Note: the PDK is modified. The flow below ran on ASAP7 with modified .lib files, in which the cells' delays, pin capacitances and power were randomly rescaled. The results are therefore not those of the original ASAP7. The other PDK files (.lef, .gds, wire RC) are unchanged.

===== src/rtl/alu_arbiter.sv =====
// Round-robin arbiter that shares one combinational ALU between the execute datapath (port 0)
// and the branch/jump address unit (port 1). Define ALU_ARB_STATS_EN to build the statistics counters.
module alu_arbiter #(
    parameter int WIDTH = 32,
    parameter int CNT_W = 16
) (
    input  logic             clk,
    input  logic             rst_n,
    input  logic [1:0]       req_valid,
    output logic [1:0]       req_ready,
    input  logic [3:0]       req_op0,
    input  logic [3:0]       req_op1,
    input  logic [WIDTH-1:0] req_a0,
    input  logic [WIDTH-1:0] req_b0,
    input  logic [WIDTH-1:0] req_a1,
    input  logic [WIDTH-1:0] req_b1,
    output logic [3:0]       alu_op,
    output logic [WIDTH-1:0] alu_a,
    output logic [WIDTH-1:0] alu_b,
    input  logic [WIDTH-1:0] alu_result,
    input  logic             alu_zero,
    output logic [1:0]       rsp_valid,
    input  logic [1:0]       rsp_ready,
    output logic [WIDTH-1:0] rsp_data0,
    output logic [WIDTH-1:0] rsp_data1,
    output logic [1:0]       rsp_zero,
    output logic [CNT_W-1:0] grant_cnt0,
    output logic [CNT_W-1:0] grant_cnt1,
    output logic [CNT_W-1:0] conflict_cnt
);

    localparam logic [3:0] IDLE_OP = 4'b0011;

    logic             r_prio;
    logic [1:0]       r_rspValid;
    logic [WIDTH-1:0] r_rspData0;
    logic [WIDTH-1:0] r_rspData1;
    logic [1:0]       r_rspZero;

    logic [1:0]       w_free;
    logic [1:0]       w_elig;
    logic [1:0]       w_loserMask;
    logic             w_conflict;
    logic             w_grant;
    logic             w_winner;

    // Eligibility is gated by reset so the ALU sees the idle drive while rst_n is low.
    assign w_free      = ~r_rspValid | rsp_ready;
    assign w_elig      = req_valid & w_free & {2{rst_n}};
    assign w_conflict  = &w_elig;
    assign w_grant     = |w_elig;
    assign w_winner    = w_conflict ? r_prio : ~w_elig[0];
    assign w_loserMask = w_conflict ? (r_prio ? 2'b01 : 2'b10) : 2'b00;
    assign req_ready   = w_free & {2{rst_n}} & ~w_loserMask;

    always_comb begin
        alu_op = IDLE_OP;
        alu_a  = '0;
        alu_b  = '0;
        if (w_grant) begin
            if (w_winner) begin
                alu_op = req_op1;
                alu_a  = req_a1;
                alu_b  = req_b1;
            end else begin
                alu_op = req_op0;
                alu_a  = req_a0;
                alu_b  = req_b0;
            end
        end
    end

    // A new grant takes precedence over a drain, which keeps back-to-back ops at full rate.
    always_ff @(posedge clk or negedge rst_n) begin
        if (!rst_n) begin
            r_prio     <= 1'b0;
            r_rspValid <= 2'b00;
            r_rspData0 <= '0;
            r_rspData1 <= '0;
            r_rspZero  <= 2'b00;
        end else begin
            if (w_grant) begin
                r_prio <= ~w_winner;
            end
            if (w_grant && !w_winner) begin
                r_rspValid[0] <= 1'b1;
                r_rspData0    <= alu_result;
                r_rspZero[0]  <= alu_zero;
            end else if (r_rspValid[0] && rsp_ready[0]) begin
                r_rspValid[0] <= 1'b0;
            end
            if (w_grant && w_winner) begin
                r_rspValid[1] <= 1'b1;
                r_rspData1    <= alu_result;
                r_rspZero[1]  <= alu_zero;
            end else if (r_rspValid[1] && rsp_ready[1]) begin
                r_rspValid[1] <= 1'b0;
            end
        end
    end

    assign rsp_valid = r_rspValid;
    assign rsp_data0 = r_rspData0;
    assign rsp_data1 = r_rspData1;
    assign rsp_zero  = r_rspZero;

`ifdef ALU_ARB_STATS_EN
    localparam logic [CNT_W-1:0] CNT_ONE = CNT_W'(1);

    logic [CNT_W-1:0] r_grantCnt0;
    logic [CNT_W-1:0] r_grantCnt1;
    logic [CNT_W-1:0] r_conflictCnt;

    // Saturating counters: they stick at all-ones rather than wrapping.
    always_ff @(posedge clk or negedge rst_n) begin
        if (!rst_n) begin
            r_grantCnt0   <= '0;
            r_grantCnt1   <= '0;
            r_conflictCnt <= '0;
        end else begin
            if (w_grant && !w_winner && (r_grantCnt0 != '1)) begin
                r_grantCnt0 <= r_grantCnt0 + CNT_ONE;
            end
            if (w_grant && w_winner && (r_grantCnt1 != '1)) begin
                r_grantCnt1 <= r_grantCnt1 + CNT_ONE;
            end
            if (w_conflict && (r_conflictCnt != '1)) begin
                r_conflictCnt <= r_conflictCnt + CNT_ONE;
            end
        end
    end

    assign grant_cnt0   = r_grantCnt0;
    assign grant_cnt1   = r_grantCnt1;
    assign conflict_cnt = r_conflictCnt;
`else
    assign grant_cnt0   = '0;
    assign grant_cnt1   = '0;
    assign conflict_cnt = '0;
`endif

endmodule


===== config.mk =====
export PLATFORM = asap7
export DESIGN_NAME = alu_arbiter
export DESIGN_NICKNAME = d
export VERILOG_FILES = /design/src/rtl/alu_arbiter.sv
export SDC_FILE = /design/constraint.sdc
export NUM_CORES = 1
export LEC_CHECK = 0
export BUFFER_PORTS_ARGS = -buffer_cell BUFx2_ASAP7_75t_R
export CAP_MARGIN = 20
export CORE_UTILIZATION = 38
export CORNER = TC
export CTS_CLUSTER_DIAMETER = 50
export DETAILED_ROUTE_END_ITERATION = 8
export HOLD_SLACK_MARGIN = 2.0
export PLACE_DENSITY = 0.85
export SYNTH_ARGS = -nofsm -noshare
export SYNTH_HDL_FRONTEND = slang
export SYNTH_SLANG_ARGS = --single-unit
export TC_NLDM_LIB_FILES = /design/modified/asap7sc7p5t_AO_RVT_TT_nldm_211120.lib /design/modified/asap7sc7p5t_INVBUF_RVT_TT_nldm_220122.lib /design/modified/asap7sc7p5t_OA_RVT_TT_nldm_211120.lib /design/modified/asap7sc7p5t_SIMPLE_RVT_TT_nldm_211120.lib /design/modified/asap7sc7p5t_SEQ_RVT_TT_nldm_220123.lib

===== constraint.sdc =====
# times in ps, capacitances in fF
create_clock -name clk -period 220 [get_ports clk]
set_clock_uncertainty 5 [all_clocks]
set_input_delay 11 -clock clk [delete_from_list [all_inputs] [get_ports clk]]
set_output_delay 11 -clock clk [all_outputs]
set_load 2 [all_outputs]

===== asap7_excerpts/config.mk =====
# Excerpt of asap7/config.mk
# The design's config.mk overrides what is set with ?=.
export DONT_USE_CELLS          = *x1p*_ASAP7* *xp*_ASAP7*
export DONT_USE_CELLS          += SDF* ICG*
export MIN_ROUTING_LAYER       ?= M2
export MIN_CLK_ROUTING_LAYER   ?= M4
export MAX_ROUTING_LAYER       ?= M7

===== asap7_excerpts/tech.lef =====
# Excerpt of asap7/lef/asap7_tech_1x_201209.lef
LAYER M1
  TYPE ROUTING ;
  DIRECTION VERTICAL ;
  PITCH 0.036 ;
  WIDTH 0.018 ;
END M1
LAYER M2
  TYPE ROUTING ;
  DIRECTION HORIZONTAL ;
  WIDTH 0.018 ;
  PITCH 0.045 0.036 ;
END M2
LAYER M3
  TYPE ROUTING ;
  DIRECTION VERTICAL ;
  PITCH 0.036 ;
  WIDTH 0.018 ;
END M3
LAYER M4
  TYPE ROUTING ;
  DIRECTION HORIZONTAL ;
  PITCH 0.048 ;
  WIDTH 0.024 ;
END M4
LAYER M5
  TYPE ROUTING ;
  DIRECTION VERTICAL ;
  PITCH 0.048 ;
  WIDTH 0.024 ;
END M5
LAYER M6
  TYPE ROUTING ;
  DIRECTION HORIZONTAL ;
  PITCH 0.064 ;
  WIDTH 0.032 ;
END M6
LAYER M7
  TYPE ROUTING ;
  DIRECTION VERTICAL ;
  PITCH 0.064 ;
  WIDTH 0.032 ;
  TYPE ROUTING ;
  DIRECTION VERTICAL ;
END M7
# Excerpt of asap7/lef/asap7sc7p5t_28_R_1x_220121a.lef
SITE asap7sc7p5t
  CLASS CORE ;
  SIZE 0.054 BY 0.270 ;
END asap7sc7p5t

===== asap7_excerpts/setRC.tcl =====
# Excerpt of asap7/setRC.tcl
# kohm/um and fF/um, for estimates until the routed wires are extracted.
set_layer_rc -layer M2 -resistance 4.62311E-02 -capacitance 1.84542E-01
set_layer_rc -layer M3 -resistance 3.63251E-02 -capacitance 1.53955E-01
set_layer_rc -layer M4 -resistance 2.03083E-02 -capacitance 1.89434E-01
set_layer_rc -layer M5 -resistance 1.93005E-02 -capacitance 1.71593E-01
set_layer_rc -layer M6 -resistance 1.18619E-02 -capacitance 1.76146E-01
set_layer_rc -layer M7 -resistance 1.25311E-02 -capacitance 1.47030E-01
set_wire_rc -signal -resistance 3.23151E-02 -capacitance 1.73323E-01
set_wire_rc -clock -resistance 5.13971E-02 -capacitance 1.44549E-01

===== asap7_excerpts/modified/cells.lib =====
/* modified .lib (not the original values) */
/* Excerpt of the modified library that the flow read. Cells: for some kinds of gate, the type with
   the most total area after synthesis (run 1). It also covers part of the worst setup path after
   synthesis (run 1). Delay tables are given for some arcs of that path, cut to the rows and columns
   near its slews and loads. Where several tables fit an arc's edges, the slowest sets its delay;
   tables that set no delay on this path are left out. The other tables are samples, cut to their
   first index points. All files have the units and conditions of the first. Everything else is left
   out. */
/* /design/modified/asap7sc7p5t_AO_RVT_TT_nldm_211120.lib (modified) */
library (asap7sc7p5t_AO_RVT_TT_nldm_211120) {
  delay_model : table_lookup;
  capacitive_load_unit (1,ff);
  leakage_power_unit : "1pW";
  time_unit : "1ps";
  voltage_unit : "1V";
  nom_voltage : 0.7;
  lu_table_template (delay_template_7x7_x1) {
    variable_1 : input_net_transition;
    variable_2 : total_output_net_capacitance;
  }
  power_lut_template (power_template_7x7_x1) {
    variable_1 : input_transition_time;
    variable_2 : total_output_net_capacitance;
  }
  cell (AO32x1_ASAP7_75t_R) {
    area : 0.11664;
    leakage_power () {
      value : 171.285;
    }
    pin (Y) {
      direction : output;
      function : "(A1 * A2 * A3) + (B1 * B2)";
      timing () {
        related_pin : "B1";
        timing_sense : positive_unate;
        timing_type : combinational;
        when : "(A1 * A2 * !A3 * B2)";
        cell_fall (delay_template_7x7_x1) {
          index_1 ("5, 10");
          index_2 ("1.44, 2.88, 5.76");
          values ( \
            "24.9254, 29.445, 37.4098", \
            "26.1291, 30.5709, 38.479" \
          );
        }
      }
      internal_power () {
        related_pin : "B2";
        when : "(!A1 * !A2 * !A3 * B1)";
        rise_power (power_template_7x7_x1) {
          index_1 ("5, 10");
          index_2 ("0.72, 1.44, 2.88");
          values ( \
            "0.110952, 0.114976, 0.119122", \
            "0.108226, 0.112203, 0.116454" \
          );
        }
      }
    }
    pin (A1) {
      direction : input;
      capacitance : 0.648095;
    }
    pin (A2) {
      direction : input;
      capacitance : 0.537765;
    }
    pin (A3) {
      direction : input;
      capacitance : 0.600272;
    }
    pin (B1) {
      direction : input;
      capacitance : 0.571536;
    }
    pin (B2) {
      direction : input;
      capacitance : 0.517462;
    }
  }
}
/* /design/modified/asap7sc7p5t_INVBUF_RVT_TT_nldm_220122.lib (modified) */
library (asap7sc7p5t_INVBUF_RVT_TT_nldm_211120) {
  lu_table_template (delay_template_7x7_x1) {
    variable_1 : input_net_transition;
    variable_2 : total_output_net_capacitance;
  }
  power_lut_template (power_template_7x7_x1) {
    variable_1 : input_transition_time;
    variable_2 : total_output_net_capacitance;
  }
  cell (BUFx2_ASAP7_75t_R) {
    area : 0.0729;
    leakage_power () {
      value : 259.209;
    }
    pin (Y) {
      direction : output;
      function : "A";
      internal_power () {
        related_pin : "A";
        rise_power (power_template_7x7_x1) {
          index_1 ("5, 10");
          index_2 ("1.44, 2.88");
          values ( \
            "0.130345, 0.136578", \
            "0.127611, 0.133327" \
          );
        }
      }
    }
    pin (A) {
      direction : input;
      capacitance : 0.566336;
    }
  }
  cell (BUFx3_ASAP7_75t_R) {
    area : 0.08748;
    pin (Y) {
      direction : output;
      function : "A";
      timing () {
        related_pin : "A";
        timing_sense : positive_unate;
        timing_type : combinational;
        cell_fall (delay_template_7x7_x1) {
          index_1 ("40, 80, 160");
          index_2 ("5.76, 11.52");
          values ( \
            "28.2227, 33.7145", \
            "35.5823, 41.2621", \
            "45.7546, 51.6537" \
          );
        }
      }
    }
    pin (A) {
      direction : input;
      capacitance : 0.667365;
    }
  }
  cell (INVx1_ASAP7_75t_R) {
    area : 0.04374;
    leakage_power () {
      value : 64.4601;
    }
    pin (Y) {
      direction : output;
      function : "!A";
      timing () {
        related_pin : "A";
        timing_sense : negative_unate;
        timing_type : combinational;
        cell_rise (delay_template_7x7_x1) {
          index_1 ("5, 10");
          index_2 ("0.72, 1.44, 2.88");
          values ( \
            "3.72986, 5.31428, 8.41077", \
            "4.69765, 6.27259, 9.34897" \
          );
        }
      }
    }
    pin (A) {
      direction : input;
      capacitance : 0.644725;
    }
  }
}
/* /design/modified/asap7sc7p5t_OA_RVT_TT_nldm_211120.lib (modified) */
library (asap7sc7p5t_OA_RVT_TT_nldm_211120) {
  lu_table_template (delay_template_7x7_x1) {
    variable_1 : input_net_transition;
    variable_2 : total_output_net_capacitance;
  }
  cell (OA211x2_ASAP7_75t_R) {
    area : 0.11664;
    pin (Y) {
      direction : output;
      function : "(A1 * B * C) + (A2 * B * C)";
      timing () {
        related_pin : "A1";
        timing_sense : positive_unate;
        timing_type : combinational;
        cell_rise (delay_template_7x7_x1) {
          index_1 ("20, 40");
          index_2 ("1.44, 2.88");
          values ( \
            "17.0851, 19.4011", \
            "20.2979, 22.6233" \
          );
        }
      }
    }
    pin (A1) {
      direction : input;
      capacitance : 0.522258;
    }
    pin (A2) {
      direction : input;
      capacitance : 0.553092;
    }
    pin (B) {
      direction : input;
      capacitance : 0.421379;
    }
    pin (C) {
      direction : input;
      capacitance : 0.432766;
    }
  }
  cell (OA21x2_ASAP7_75t_R) {
    area : 0.10206;
    leakage_power () {
      value : 316.523;
    }
    pin (Y) {
      direction : output;
      function : "(A1 * B) + (A2 * B)";
    }
    pin (A1) {
      direction : input;
      capacitance : 0.593512;
    }
    pin (A2) {
      direction : input;
      capacitance : 0.625833;
    }
    pin (B) {
      direction : input;
      capacitance : 0.61274;
    }
  }
}
/* /design/modified/asap7sc7p5t_SIMPLE_RVT_TT_nldm_211120.lib (modified) */
library (asap7sc7p5t_SIMPLE_RVT_TT_nldm_211120) {
  lu_table_template (delay_template_7x7_x1) {
    variable_1 : input_net_transition;
    variable_2 : total_output_net_capacitance;
  }
  cell (AND2x2_ASAP7_75t_R) {
    area : 0.08748;
    leakage_power () {
      value : 323.538;
    }
    pin (Y) {
      direction : output;
      function : "(A * B)";
      timing () {
        related_pin : "A";
        timing_sense : positive_unate;
        timing_type : combinational;
        cell_rise (delay_template_7x7_x1) {
          index_1 ("5, 10, 20");
          index_2 ("1.44, 2.88, 5.76");
          values ( \
            "12.1654, 14.4087, 18.3062", \
            "12.9237, 15.1602, 19.0727", \
            "14.369, 16.6017, 20.5042" \
          );
        }
      }
    }
    pin (A) {
      direction : input;
      capacitance : 0.570325;
    }
    pin (B) {
      direction : input;
      capacitance : 0.62106;
    }
  }
  cell (NAND2x1_ASAP7_75t_R) {
    area : 0.08748;
    leakage_power () {
      value : 156.013;
    }
    pin (Y) {
      direction : output;
      function : "(!A) + (!B)";
      timing () {
        related_pin : "A";
        timing_sense : negative_unate;
        timing_type : combinational;
        cell_rise (delay_template_7x7_x1) {
          index_1 ("5, 10, 20");
          index_2 ("0.72, 1.44, 2.88");
          values ( \
            "9.33939, 12.0072, 17.2105", \
            "10.8833, 13.6386, 18.8246", \
            "14.1756, 16.879, 22.1293" \
          );
        }
      }
    }
    pin (A) {
      direction : input;
      capacitance : 1.00008;
    }
    pin (B) {
      direction : input;
      capacitance : 1.00023;
    }
  }
  cell (NOR2x1_ASAP7_75t_R) {
    area : 0.08748;
    leakage_power () {
      value : 168.229;
    }
    pin (Y) {
      direction : output;
      function : "(!A * !B)";
      timing () {
        related_pin : "A";
        timing_sense : negative_unate;
        timing_type : combinational;
        cell_rise (delay_template_7x7_x1) {
          index_1 ("5, 10");
          index_2 ("0.72, 1.44");
          values ( \
            "8.45149, 11.0064", \
            "9.82071, 12.3957" \
          );
        }
      }
    }
    pin (A) {
      direction : input;
      capacitance : 0.941278;
    }
    pin (B) {
      direction : input;
      capacitance : 0.956149;
    }
  }
  cell (OR2x2_ASAP7_75t_R) {
    area : 0.08748;
    leakage_power () {
      value : 222.275;
    }
    pin (Y) {
      direction : output;
      function : "(A) + (B)";
      timing () {
        related_pin : "A";
        timing_sense : positive_unate;
        timing_type : combinational;
        cell_rise (delay_template_7x7_x1) {
          index_1 ("5, 10, 20");
          index_2 ("1.44, 2.88");
          values ( \
            "14.5783, 17.2365", \
            "15.9683, 18.6391", \
            "18.6216, 21.2579" \
          );
        }
      }
    }
    pin (A) {
      direction : input;
      capacitance : 0.481381;
    }
    pin (B) {
      direction : input;
      capacitance : 0.494726;
    }
  }
  cell (TIEHIx1_ASAP7_75t_R) {
    area : 0.04374;
    leakage_power () {
      value : 1.02589;
    }
    pin (H) {
      direction : output;
      function : "1";
    }
  }
}
/* /design/modified/asap7sc7p5t_SEQ_RVT_TT_nldm_220123.lib (modified) */
library (asap7sc7p5t_SEQ_RVT_TT_nldm_220123) {
  lu_table_template (delay_template_7x7) {
    variable_1 : input_net_transition;
    variable_2 : total_output_net_capacitance;
  }
  power_lut_template (passive_power_template_7x1) {
    variable_1 : input_transition_time;
  }
  cell (DFFASRHQNx1_ASAP7_75t_R) {
    area : 0.37908;
    leakage_power () {
      value : 360.694;
    }
    pin (QN) {
      direction : output;
      function : "IQN";
      timing () {
        related_pin : "CLK";
        timing_sense : non_unate;
        timing_type : rising_edge;
        cell_rise (delay_template_7x7) {
          index_1 ("5, 10, 20");
          index_2 ("2.88, 5.76, 11.52");
          values ( \
            "55.9014, 68.0335, 88.9128", \
            "57.3881, 69.521, 90.4006", \
            "60.2808, 72.4094, 93.3066" \
          );
        }
      }
    }
    pin (CLK) {
      direction : input;
      capacitance : 0.462899;
      internal_power () {
        when : "(!D * !RESETN * !SETN * !QN)";
        rise_power (passive_power_template_7x1) {
          index_1 ("5, 10");
          values ( \
            "0.299056, 0.295801" \
          );
        }
      }
    }
    pin (D) {
      direction : input;
      capacitance : 0.561679;
    }
    pin (RESETN) {
      direction : input;
      capacitance : 0.73979;
    }
    pin (SETN) {
      direction : input;
      capacitance : 1.07945;
    }
    ff (IQN,IQNN) {
      clear : "!SETN";
      clocked_on : "CLK";
      next_state : "!D";
      preset : "!RESETN";
    }
  }
}

# results with the modified .lib
### Use of the excerpt's cells after synthesis (run 1)

Instances and area:

| cell type | number | area (sq um) |
|---|---|---|
| DFFASRHQNx1 | 69 | 26.157 |
| AO32x1 | 66 | 7.698 |
| BUFx2 | 80 | 5.832 |
| OA21x2 | 36 | 3.674 |
| NAND2x1 | 36 | 3.149 |
| INVx1 | 71 | 3.106 |
| AND2x2 | 33 | 2.887 |
| BUFx3 | 2 | 0.175 |
| NOR2x1 | 2 | 0.175 |
| OA211x2 | 1 | 0.117 |
| OR2x2 | 1 | 0.087 |
| TIEHIx1 | 1 | 0.044 |
| other types (7) | 43 | 4.097 |
| all cells | 441 | 57.197 |

### Worst setup path after synthesis (run 1), arc by arc

Ideal clock, no wire load.

| launch | value |
|---|---|
| kind | register to output |
| launch clock arrival | 0.0 ps |

Arcs:

| cell type | pins | edge in and out | input transition (ps) | load capacitance (fF) | cell delay (ps) |
|---|---|---|---|---|---|
| DFFASRHQNx1 | CLK to QN | rise to rise | 0.0 | 2.94 | 54.7 |
| OA211x2 | A1 to Y | rise to rise | 34.2 | 0.67 | 18.1 |
| BUFx3 | A to Y | rise to rise | 6.4 | 5.75 | 18.4 |
| AOI211x1 | A2 to Y | rise to fall | 17.2 | 5.20 | 35.1 |
| BUFx3 | A to Y | fall to fall | 59.1 | 6.86 | 32.8 |
| BUFx6f | A to Y | fall to fall | 17.5 | 5.72 | 18.5 |
| AO32x1 | B1 to Y | fall to fall | 9.3 | 2.00 | 27.7 |

| end of the path | value |
|---|---|
| arrival | 205.3 ps |
| required time | 204.0 ps |
| slack | -1.3 ps |

# results with the modified .lib
==> tab_implementation.tex, run 1 <==
\begin{tabular}{lr}
\hline
Metric & Value \\
\hline
\multicolumn{2}{l}{\textbf{Power and ir drop}} \\
Leak Pwr & 141.4 nW \\
P per Cell Area & 13370 nW/um2 \\
Maximum VDD drop & 3.579 mV \\
\multicolumn{2}{l}{\textbf{Yosys}} \\
Simple-Gate Fraction of Synth Area & 0.1116 \\
Count of synthesis-stage warnings from yosys & 1 \\
Number of synthesized register bits & 69 \\
Cell area after synthesis & 57.20 um2 \\
Post-synthesis share of cell area spent on full adders, half adders and majority gates & 0 \\
Primary FF master, synth & DFFASRHQNx1 \\
XOR/XNOR share of the synthesized area & 0 \\
Area leader, netlist & DFFASRHQNx1 \\
Post-synth top cells & 80 x BUFx2, 71 x INVx1, 69 x DFFASRHQNx1 \\
Area share of the largest cell type after synthesis & 0.4573 \\
Main combinational cell family by area after synthesis & compound AO/OA/AOI/OAI gates \\
Async SR Flop Fraction & 1.000 \\
Share of the synthesized area in compound gates (AO/OA/AOI/OAI) & 0.2677 \\
Cell types occupying the most area after synthesis & DFFASRHQNx1 46\%, AO32x1 13\%, BUFx2 10\%, OA21x2 6.4\%, NAND2x1 5.5\% \\
Syn\_area\_per\_cell & 0.1297 um2 \\
Count leader, synth & BUFx2 \\
Number of unique standard cell types used by synthesis & 19 \\
Proportion of synthesized chip area in sequential cells & 0.4573 \\
Synth Instances & 441 \\
\multicolumn{2}{l}{\textbf{Detailed routing}} \\
Wire per inst & 2.169 um \\
Iteration-0 DRC count of the detailed router & 168 \\
Detail-routed via count per cell & 6.300 \\
Total iterations of the first detailed-routing run & 4 \\
Routed Antenna Nets & 0 \\
Total Routed Length & 2256 um \\
Remaining DRCs & 0 \\
Routed via count & 6552 \\
\multicolumn{2}{l}{\textbf{Die}} \\
\# IOs & 361 \\
Count of standard-cell rows & 45 \\
Core outline area & 148.3 um2 \\
Floorplan die height & 14.27 um \\
Floorplan die area & 203.6 um2 \\
Effective utilization at floorplan & 0.3857 \\
Die boundary width & 14.27 um \\
\multicolumn{2}{l}{\textbf{Placement}} \\
Port Buf Inserts & 312 \\
Standard cell area after detailed placement & 83.69 um2 \\
Gpl congestion & 0.6694 \\
Minimum setup slack after placement & 26.24 ps \\
Detail Placement HPWL & 1649 um \\
\multicolumn{2}{l}{\textbf{Critical path}} \\
FF-to-FF Start & r\_prio\$\_DFFE\_PN0P\_ \\
Reg-to-Reg End & rsp\_data1[15]\$\_DFFE\_PN0P\_ \\
Worst Setup Path Type & reg2out \\
Reg2reg path depth & 7 \\
Maximum fanout encountered on the critical timing path & 25 \\
Required time at the worst-slack endpoint & 204 ps \\
Kind of start point of the critical path & register \\
Critical path data arrival time & 240 ps \\
FF-to-FF setup slack & 3 ps \\
Sort of element at the end of the critical path & output pin \\
\multicolumn{2}{l}{\textbf{CTS}} \\
TritonCTS sink count & 69 \\
CTS tree & built \\
Clk slew on worst S/H paths & 19 ps \\
Maximum buffer depth of the clock tree & 2 \\
Number of buffers created by CTS & 9 \\
Count of H-tree levels built during CTS & 3 \\
Master cell of the clock root buffer & BUFx4 \\
Clock Latency Late Sink & 51 ps \\
\multicolumn{2}{l}{\textbf{Status}} \\
Failing checks & negative setup slack \\
Run status & complete, but fails checks \\
\multicolumn{2}{l}{\textbf{Global routing}} \\
Vias in the first global route & 6502 \\
First-pass GRT wire length & 3336 um \\
Maximum number of pins on one net before global-route repair & 68 \\
Remaining global-route overflow & 0 \\
All-layer global routing usage & 0.1304 \\
\multicolumn{2}{l}{\textbf{Layout}} \\
Layout area overhead & 72.17\% \\
Fill cell total of the finished layout & 709 \\
Core occupancy in the finished layout & 0.6641 \\
Fraction of final layout cells with drive strength greater than 1 & 0.5863 \\
Number of nets in the layout & 1120 \\
Final std cell area, no fill & 98.47 um2 \\
Antenna diodes & 0 \\
\multicolumn{2}{l}{\textbf{Timing}} \\
Final setup violating endpoints & 69 \\
Worst Slack Setup Final & -36.43 ps \\
Max-slew headroom at the worst pin & 0.5727 \\
Min cycle time layout & 256.4 ps \\
Hold violation count in the final report & 0 \\
Accumulated negative setup slack & -1656 ps \\
Achievable Freq & 3.900 GHz \\
Max-slew violation count & 0 \\
RSZ-0062 raised after global routing & true \\
Final cycle utilization of the critical path & 1.166 \\
Worst-Margin Slew & 136.7 ps \\
\multicolumn{2}{l}{\textbf{Worst hold path}} \\
Class of the most critical hold timing path & in2async \\
\multicolumn{2}{l}{\textbf{Run}} \\
Number of maximum-capacitance violations & 0 \\
\hline
\end{tabular}
## cell type report
type	count	area, um2	share of cell area
multi-input combinational	216	22.13	0.2248
inverter	71	3.120	0.03168
timing repair buffer	461	37.51	0.3810
clock buffer	14	1.648	0.01673
tie	117	5.118	0.05197
tap	90	2.624	0.02665
clock inverter	2	0.1604	0.001629
sequential	69	26.16	0.2656
## flip-flops by register name (all words and copies together), names as in the netlist
| signal | count |
|---|---|
| rsp_zero | 2 |
| rsp_data1 | 32 |
| rsp_valid | 2 |
| r_prio | 1 |
| rsp_data0 | 32 |
## stage by stage
stage	std cells	hold slack, ps	power (mW)
floorplan	556	-12.20	0.8164
global placement	894	17.01	0.9869
detailed placement	894	17.18	0.9914
CTS	1029	2.260	1.294
global route	1040	3.859	1.364
finish	1040	0.07592	1.317
## logic make-up after synthesis
group / count (synthesis)
AOI/OAI and AO/OA: 143
buffers and inverters: 154
DFF: 69
other: 2
and+or+nand+nor: 73
## power breakdown
part | internal, mW | switching, mW
clock | 0.105 | 0.132
sequential | 0.471 | 0.0424
combinational | 0.267 | 0.300
## how the worst max path moves through the flow
stage                                         from         to  slack, ps  cells past startpoint
final                     rsp_valid[1]$_DFFE_PN0P_   alu_b[6]        -36                      6
after global placement    rsp_valid[1]$_DFFE_PN0P_  alu_a[25]         26                      6
after floorplan           rsp_valid[1]$_DFFE_PN0P_  alu_a[19]          1                      6
after CTS                 rsp_valid[1]$_DFFE_PN0P_  alu_a[19]        -27                      6
after detailed placement  rsp_valid[1]$_DFFE_PN0P_  alu_a[19]         26                      6
after global routing      rsp_valid[0]$_DFFE_PN0P_  alu_b[10]        -35                      6
## placed cells by master, fill, tap and decap left out, types with 5 or more instances in the layout
| cell type | count |
|---|---|
| BUFx3 | 58 |
| BUFx4 | 9 |
| BUFx12f | 9 |
| INVx1 | 70 |
| DFFASRHQNx1 | 69 |
| OA21x2 | 36 |
| BUFx2 | 379 |
| AO21x1 | 33 |
| NAND2x1 | 31 |
| AND2x2 | 33 |
| TIELOx1 | 48 |
| BUFx6f | 11 |
| TIEHIx1 | 69 |
| AO32x1 | 66 |
| NAND2x2 | 5 |
## routing by layer
metal	vias to the layer above	share of wire	wire length (um)	GRT usage
M3	765	0.48	1080	0.2607
M1	2341	-	-	-
M7	-	0	0	0
M5	0	0.11	258	0.1006
M4	234	0.15	346	0.07094
M6	0	0	0	0
M2	3212	0.25	572	0.2127
## timing repair
item,CTS,global route
hold buffers,111,1
gates cloned,3,3
gates resized for setup,49,43
endpoints found under the hold margin,138,1
pin swaps,4,25
setup endpoints to repair,70,75
setup buffers,5,7
## critical path, stage by stage (launching register included)
cell	delay [ps]
DFFASRHQNx1	51
OA211x2	20
AOI211x1	17
BUFx6f	24
BUFx12f	18
AO32x1	31
BUFx3	16
(Power assumes the default switching activity.)
==> run 2, diff against run 1 <==
ABC_AREA = 1   (was default)
CORE_UTILIZATION = 41   (was 38)
PLACE_DENSITY = 0.86   (was 0.85)
# results with the modified .lib
==> run 2 against run 1 <==
The run still ends with negative setup slack unresolved. Hold slack improved by 3.9 ps. Combinational power increased by 7.4%. Area after synthesis grew 23%. Utilization decreased by 0.97 points. Final cell count is 18% higher. Clock-buffer cell count unchanged. Global-route usage shrank 1.8 points. Critical endpoint is now alu_a[27]. Largest cell class unchanged. Largest power group unchanged.
==> tab_implementation.tex, run 2 <==
\begin{tabular}{lr}
\hline
Metric & Value \\
\hline
\multicolumn{2}{l}{\textbf{Critical path}} \\
Sort of element at the end of the critical path & output pin \\
Largest stage delay, worst path & 57 ps (+5 ps) \\
Crit-path leading delay family & flip-flops \\
Kind of start point of the critical path & register \\
Required time at the worst-slack endpoint & 204 ps (about the same) \\
Worst Setup Path Type & reg2out \\
Cell with the largest stage delay on the worst path & DFFASRHQNx1 \\
Maximum fanout encountered on the critical timing path & 29 (+16\%) \\
Most frequent CP cell & OAI21x1 \\
Buffers and inverters on the worst path & 3 (unchanged) \\
Critical path data arrival time & 231 ps (-9 ps) \\
Crit path cell chain & OAI21x1 > NOR2x2 > INVx2 > OAI21x1 > BUFx16f > OAI22x1 > BUFx3 \\
\multicolumn{2}{l}{\textbf{Yosys}} \\
Syn\_area\_per\_cell & 0.1162 um2 (-10\%) \\
Post-synthesis share of cell area spent on full adders, half adders and majority gates & 0 (unchanged) \\
Number of synthesized register bits & 69 (unchanged) \\
Cell types occupying the most area after synthesis & DFFASRHQNx1 37\%, INVx1 15\%, OAI22x1 14\%, OAI21x1 12\%, NAND2x1 8.3\% \\
Main combinational cell family by area after synthesis & buffers and inverters \\
Area share of the largest cell type after synthesis & 0.3726 (-0.08472) \\
Simple-Gate Fraction of Synth Area & 0.08889 (-0.02276) \\
Number of unique standard cell types used by synthesis & 17 (-2) \\
Synth Instances & 604 (+37\%) \\
Primary FF master, synth & DFFASRHQNx1 \\
Area leader, netlist & DFFASRHQNx1 \\
Share of the synthesized area in compound gates (AO/OA/AOI/OAI) & 0.2650 (-0.002647) \\
Count leader, synth & INVx1 \\
XOR/XNOR share of the synthesized area & 0 (unchanged) \\
Proportion of synthesized chip area in sequential cells & 0.3726 (-0.08472) \\
Async SR Flop Fraction & 1.000 (unchanged) \\
Post-synth top cells & 241 x INVx1, 72 x OAI21x1, 69 x DFFASRHQNx1 \\
Cell area after synthesis & 70.20 um2 (+23\%) \\
Count of synthesis-stage warnings from yosys & 1 (unchanged) \\
\multicolumn{2}{l}{\textbf{Timing}} \\
Worst Slack Setup Final & -27.23 ps (+9.204 ps) \\
Worst-Margin Slew & 91.69 ps (-45.05 ps) \\
RSZ-0062 raised after global routing & true \\
Final cycle utilization of the critical path & 1.124 (-0.04184) \\
Final setup violating endpoints & 68 (-1.4\%) \\
Hold violation count in the final report & 0 (unchanged) \\
Achievable Freq & 4.045 GHz (+3.7\%) \\
Max-slew headroom at the worst pin & 0.7135 (+0.1408) \\
Min cycle time layout & 247.2 ps (-9.204 ps) \\
Max-slew violation count & 0 (unchanged) \\
\multicolumn{2}{l}{\textbf{Die}} \\
Floorplan die height & 15.09 um (+5.7\%) \\
Floorplan die area & 227.6 um2 (+12\%) \\
\# IOs & 361 (unchanged) \\
Die boundary width & 15.09 um (+5.7\%) \\
Count of standard-cell rows & 48 (+6.7\%) \\
Core outline area & 168.7 um2 (+14\%) \\
Effective utilization at floorplan & 0.4162 (+0.03050) \\
\multicolumn{2}{l}{\textbf{Layout}} \\
Sequential cell area in the final layout & 26.16 um2 (unchanged) \\
Number of nets in the layout & 1301 (+16\%) \\
Antenna diodes & 0 (unchanged) \\
Layout area overhead & 57.22\% \\
Fill cell total of the finished layout & 725 (+2.3\%) \\
Multi-input logic area & 25.02 um2 (+13\%) \\
Most frequent standard cell in the layout excluding fill and tap cells & BUFx2 \\
Fraction of final layout cells with drive strength greater than 1 & 0.4403 (-0.1460) \\
Commonest cells after routing, fill and taps aside & 372 x BUFx2, 241 x INVx1, 84 x BUFx3, 72 x OAI21x1 \\
\multicolumn{2}{l}{\textbf{CTS}} \\
Number of buffers created by CTS & 9 (unchanged) \\
Maximum buffer depth of the clock tree & 2 (unchanged) \\
Clock Latency Late Sink & 51 ps (about the same) \\
Count of H-tree levels built during CTS & 3 (unchanged) \\
Clk slew on worst S/H paths & 19 ps (about the same) \\
Master cell of the clock root buffer & BUFx4 \\
CTS tree & built \\
TritonCTS sink count & 69 (unchanged) \\
\multicolumn{2}{l}{\textbf{Power and ir drop}} \\
Maximum VDD drop & 3.981 mV (+11\%) \\
Leak Pwr & 147.0 nW (+4.0\%) \\
Power Total & 1.326 mW (+0.69\%) \\
P per Cell Area & 12020 nW/um2 (-10\%) \\
\multicolumn{2}{l}{\textbf{Detailed routing}} \\
Wire per inst & 1.806 um (-17\%) \\
Routed length on M4 & 352 um (+1.7\%) \\
Routed Antenna Nets & 0 (unchanged) \\
Detail-routed via count per cell & 5.689 (-9.7\%) \\
Total iterations of the first detailed-routing run & 4 (unchanged) \\
Remaining DRCs & 0 (unchanged) \\
M3 wirelength from detailed routing & 1027 um (-4.9\%) \\
Iteration-0 DRC count of the detailed router & 134 (-20\%) \\
Total Routed Length & 2216 um (-1.8\%) \\
M2 routed wirelength after detailed routing & 637 um (+11\%) \\
Routed via count & 6981 (+6.5\%) \\
\multicolumn{2}{l}{\textbf{Placement}} \\
Port Buf Inserts & 312 (unchanged) \\
Minimum setup slack after placement & 17.86 ps (-8.374 ps) \\
Detail Placement HPWL & 1508 um (-8.6\%) \\
Gpl congestion & 0.5674 (-15\%) \\
\multicolumn{2}{l}{\textbf{Run}} \\
Number of maximum-capacitance violations & 0 (unchanged) \\
\multicolumn{2}{l}{\textbf{Global routing}} \\
Remaining global-route overflow & 0 (unchanged) \\
Maximum number of pins on one net before global-route repair & 58 (-15\%) \\
All-layer global routing usage & 0.1124 (-0.01807) \\
Vias in the first global route & 6803 (+4.6\%) \\
First-pass GRT wire length & 3287 um (-1.5\%) \\
\multicolumn{2}{l}{\textbf{Worst hold path}} \\
Class of the most critical hold timing path & in2reg \\
\multicolumn{2}{l}{\textbf{Status}} \\
Run status & complete, but fails checks \\
Failing checks & negative setup slack \\
\hline
\end{tabular}
-- run 2: changes by cell type in the layout (fill, tap and decap cells not counted), sizes merged --
cell | before | now
OA211 | 1 | 0
INV | 73 | 244
BUF | 475 | 488
AO32 | 66 | 0
AO21 | 33 | 1
OAI22 | 0 | 68
AND2 | 33 | 0
OR2 | 1 | 0
OA21 | 36 | 2
AOI211 | 1 | 0
NAND2 | 36 | 67
OAI21 | 4 | 72
OA22 | 2 | 0
-- run 2: timing repair --
action                                  CTS  global route
gates resized for setup                  90            11
pin swaps                                 3             8
hold buffers                            118             9
gates cloned                              1             3
endpoints found under the setup margin   68            91
hold endpoints to repair                138            14
setup buffers                            11             4
-- run 2: path summary, 6_finish.rpt --
path	endpoint	startpoint	slack [ps]	depth (start not counted)
setup / recovery	alu_a[27]	rsp_valid[1]$_DFFE_PN0P_	-27	7
hold reg to reg	rsp_data1[23]$_DFFE_PN0P_	rsp_data1[23]$_DFFE_PN0P_	48	3
min in group asynchronous	rsp_data1[13]$_DFFE_PN0P_	rst_n	12	5
max in group asynchronous	rsp_data0[4]$_DFFE_PN0P_	rst_n	145	5
hold / removal	rsp_data0[14]$_DFFE_PN0P_	alu_result[14]	4	6
setup reg to reg	rsp_data0[21]$_DFFE_PN0P_	rsp_valid[1]$_DFFE_PN0P_	6	9
-- run 2: final cells by class --
type	count	area share
timing repair buffer	474	0.3522
sequential	69	0.2370
multi-input combinational	213	0.2267
inverter	242	0.09604
tie	117	0.04637
tap	96	0.02536
clock buffer	14	0.01493
clock inverter	2	0.001453
-- run 2: kinds of logic (layout without fill, tap and decap cells) --
group / count (synthesis) / after routing
buf+inv: 320 / 732
compound gates: 143 / 143
simple gates: 70 / 70
flops: 69 / 69
other cells: 2 / 117
-- run 2: worst reg2reg max path, delay by kind of cell, from the launching register on --
| family | cells | stage delay [ps] |
|---|---|---|
| compound gates | 3 | 31 |
| buf+inv | 4 | 74 |
| flops | 1 | 55 |
| simple gates | 2 | 34 |
-- run 2: power by group --
group	leakage [nW]	switching, mW	internal [mW]	total (mW)
clock	4.15	0.136	0.105	0.241
combinational	128	0.377	0.232	0.609
sequential	14.6	0.0257	0.451	0.476
total	147	0.538	0.788	1.33
-- run 2: stage by stage --
step | hold WS, ps | cells | TNS (ps) | utilization | cell area [um2]
2_1_floorplan | -12.20 | 719 | 0 | - | 75.23
3_3_place_gp | 5.250 | 1066 | 0 | 0.5607 | 94.57
3_5_place_dp | 5.223 | 1066 | 0 | 0.5607 | 94.57
4_1_cts | 2.020 | 1212 | -1048 | 0.6433 | 108.5
5_1_grt | 2.103 | 1227 | -2018 | 0.6544 | 110.4
6_report | 3.933 | 1227 | -1306 | 0.6544 | 110.4
-- run 2: metal layers --
| metal | GRT usage | share of wire | vias to the layer above |
|---|---|---|---|
| M3 | 0.2244 | 0.46 | 692 |
| M1 | - | - | 2632 |
| M5 | 0.05543 | 0.089 | 0 |
| M6 | 0 | 0 | 0 |
| M2 | 0.2167 | 0.29 | 3444 |
| M4 | 0.05551 | 0.16 | 213 |
| M7 | 0 | 0 | - |
==> run 3, diff against run 2 <==
CORE_UTILIZATION = 48   (was 41)
PLACE_DENSITY = 0.94   (was 0.86)
clock period = 320 ps   (was 220 ps; I/O delays follow)
# results with the modified .lib
==> run 3 against run 2 <==
The run now ends clean. Non-clock buffer count is 46 lower. Clock power is 38% lower. Register-to-register slack gained 27 ps. Routed wire length down 9.0%. Sequential share of layout area increased by 1.8 points. Final cell count shrank 4.5%. Via count fell by 4.5%. Setup slack gained 46 ps. Power decreased by 35%. Largest cell class unchanged.
==> tab_implementation.tex, run 3 (synthesis results as in run 2) <==
\begin{tabular}{lr}
\hline
Metric & Value \\
\hline
\multicolumn{2}{l}{\textbf{Status}} \\
Run status & finished, final reports clean \\
\multicolumn{2}{l}{\textbf{Die}} \\
Floorplan die height & 14.09 um (-6.6\%) \\
Die boundary width & 14.09 um (-6.6\%) \\
Floorplan die area & 198.6 um2 (-13\%) \\
Count of standard-cell rows & 44 (-8.3\%) \\
Effective utilization at floorplan & 0.4907 (+0.07449) \\
Core outline area & 143.1 um2 (-15\%) \\
\# IOs & 361 (unchanged) \\
\multicolumn{2}{l}{\textbf{Critical path}} \\
Largest stage delay, worst path & 62 ps (+6 ps) \\
Worst Setup Path Type & reg2out \\
Critical path data arrival time & 280 ps (+49 ps) \\
Kind of start point of the critical path & register \\
Required time at the worst-slack endpoint & 299 ps (+95 ps) \\
Cell with the largest stage delay on the worst path & DFFASRHQNx1 \\
Most frequent CP cell & OAI21x1 \\
Crit path cell chain & OAI21x1 > NOR2x2 > INVx1 > OAI21x1 > BUFx10 > OAI22x1 > BUFx2 \\
Maximum fanout encountered on the critical timing path & 94 (+220\%) \\
Sort of element at the end of the critical path & output pin \\
\multicolumn{2}{l}{\textbf{Detailed routing}} \\
Total iterations of the first detailed-routing run & 4 (unchanged) \\
Wire per inst & 1.720 um (-4.8\%) \\
Remaining DRCs & 0 (unchanged) \\
Total Routed Length & 2016 um (-9.0\%) \\
Routed via count & 6667 (-4.5\%) \\
Routed Antenna Nets & 0 (unchanged) \\
Iteration-0 DRC count of the detailed router & 165 (+23\%) \\
Detail-routed via count per cell & 5.689 (about the same) \\
\multicolumn{2}{l}{\textbf{Timing}} \\
Worst-Margin Slew & 267.2 ps (+175.5 ps) \\
Final cycle utilization of the critical path & 0.9422 \\
Max-slew headroom at the worst pin & 0.1650 (-0.5484) \\
Final setup violating endpoints & 0 (-100\%) \\
Accumulated negative setup slack & 0 ps (+1306 ps) \\
Max-slew violation count & 0 (unchanged) \\
Min cycle time layout & 301.5 ps \\
Achievable Freq & 3.317 GHz \\
Hold violation count in the final report & 0 (unchanged) \\
RSZ-0062 raised after global routing & false \\
\multicolumn{2}{l}{\textbf{CTS}} \\
Count of H-tree levels built during CTS & 3 (unchanged) \\
Maximum buffer depth of the clock tree & 2 (unchanged) \\
TritonCTS sink count & 69 (unchanged) \\
Clk slew on worst S/H paths & 17 ps (-2 ps) \\
CTS tree & built \\
Number of resized instances in the post-cts repair step & 0 (-100\%) \\
Clock Latency Late Sink & 49 ps (-2 ps) \\
Master cell of the clock root buffer & BUFx4 \\
Number of buffers created by CTS & 9 (unchanged) \\
\multicolumn{2}{l}{\textbf{Layout}} \\
Layout area overhead & 46.00\% \\
Commonest cells after routing, fill and taps aside & 424 x BUFx2, 241 x INVx1, 72 x OAI21x1, 69 x DFFASRHQNx1, 69 x TIEHIx1 \\
Number of nets in the layout & 1255 (-3.5\%) \\
Filler-free cell count of the finished design & 1172 (-4.5\%) \\
Antenna diodes & 0 (unchanged) \\
Fraction of final layout cells with drive strength greater than 1 & 0.4133 (-0.02703) \\
Fill cell total of the finished layout & 642 (-11\%) \\
Most frequent standard cell in the layout excluding fill and tap cells & BUFx2 \\
\multicolumn{2}{l}{\textbf{Global routing}} \\
First-pass GRT wire length & 3066 um (-6.7\%) \\
Maximum number of pins on one net before global-route repair & 95 (+64\%) \\
All-layer global routing usage & 0.1205 (+0.008144) \\
Vias in the first global route & 6490 (-4.6\%) \\
Remaining global-route overflow & 0 (unchanged) \\
\multicolumn{2}{l}{\textbf{Power and ir drop}} \\
Leak Pwr & 118.3 nW (-20\%) \\
Maximum VDD drop & 2.650 mV (-33\%) \\
P per Cell Area & 8397 nW/um2 (-30\%) \\
\multicolumn{2}{l}{\textbf{Placement}} \\
Port Buf Inserts & 312 (unchanged) \\
Detail Placement HPWL & 1507 um (about the same) \\
Number of placed instances, taps included & 1046 (-1.9\%) \\
Gpl congestion & 0.6057 (+6.8\%) \\
\multicolumn{2}{l}{\textbf{Run}} \\
Number of maximum-capacitance violations & 0 (unchanged) \\
\multicolumn{2}{l}{\textbf{Worst hold path}} \\
Class of the most critical hold timing path & in2async \\
\hline
\end{tabular}
-- run 3: changes by cell type in the layout (fill, tap and decap cells not counted), moves of 2 or more --
cell / delta
BUFx16f: -2
NAND2x1: +3
BUFx3: -83
BUFx4f: -3
BUFx2: +52
NAND2x2: -3
BUFx10: -2
BUFx12f: -8
-- run 3: final timing paths --
path | start | end | slack [ps] | cells after the start
hold / removal | rst_n | rsp_valid[0]$_DFFE_PN0P_ | 3 | 4
hold reg to reg | rsp_data0[26]$_DFFE_PN0P_ | rsp_data0[26]$_DFFE_PN0P_ | 48 | 3
setup reg to reg | rsp_valid[0]$_DFFE_PN0P_ | rsp_data1[4]$_DFFE_PN0P_ | 32 | 7
setup / recovery | rsp_valid[0]$_DFFE_PN0P_ | alu_a[22] | 19 | 7
max in group asynchronous | rst_n | rsp_data0[15]$_DFFE_PN0P_ | 257 | 4
min in group clk | rsp_ready[0] | rsp_valid[0]$_DFFE_PN0P_ | 7 | 5
-- run 3: timing repair --
item	in CTS	in global routing
hold endpoints to repair	112	0
setup buffers	0	0
hold buffers	111	0
-- run 3: per-layer routing --
layer  wire, um  global-route usage  vias to the layer above
M4          367             0.05787                      216
M6            0                   0                        2
M3          920              0.2453                      671
M5          202             0.06103                        2
M7            3                   0                        -
M2          522              0.2277                     3237
M1            -                   -                     2539
-- run 3: per-stage QoR --
stage	power (mW)	worst slack, ps	hold slack [ps]	cell area (um2)	utilization
detailed placement	0.6911	97.30	12.20	92.82	0.6488
CTS	0.8570	41.35	2.316	102.5	0.7165
global placement	0.6854	99.18	12.10	92.82	0.6488
floorplan	0.5897	137.9	-7.200	75.23	-
global route	0.8915	22.06	2.545	102.5	0.7165
finish	0.8606	18.51	2.955	102.5	0.7165
-- run 3: critical path: cells and delay by family, from the launching register on --
kind | cells | cell delay, ps
AND/OR/NAND/NOR | 1 | 13
flip-flops | 1 | 62
buffers and inverters | 3 | 58
AO/OA/AOI/OAI | 3 | 43
-- run 3: layout make-up --
type	instances	area (um2)	area share
clock inverters	3	0.2479	0.002418
clock buffers	12	1.341	0.01309
tie cells	117	5.118	0.04993
well taps	88	2.566	0.02504
flip-flops and latches	69	26.16	0.2552
multi-input cells	213	24.84	0.2424
inverters	242	10.60	0.1034
repair buffers	428	31.62	0.3085
-- run 3: where the power goes --
| group | total (mW) | leakage, nW | internal (mW) | switching (mW) |
|---|---|---|---|---|
| registers | 0.327 | 14.6 | 0.310 | 0.0173 |
| clock network | 0.150 | 3.43 | 0.0596 | 0.0900 |
| logic | 0.384 | 100 | 0.136 | 0.248 |
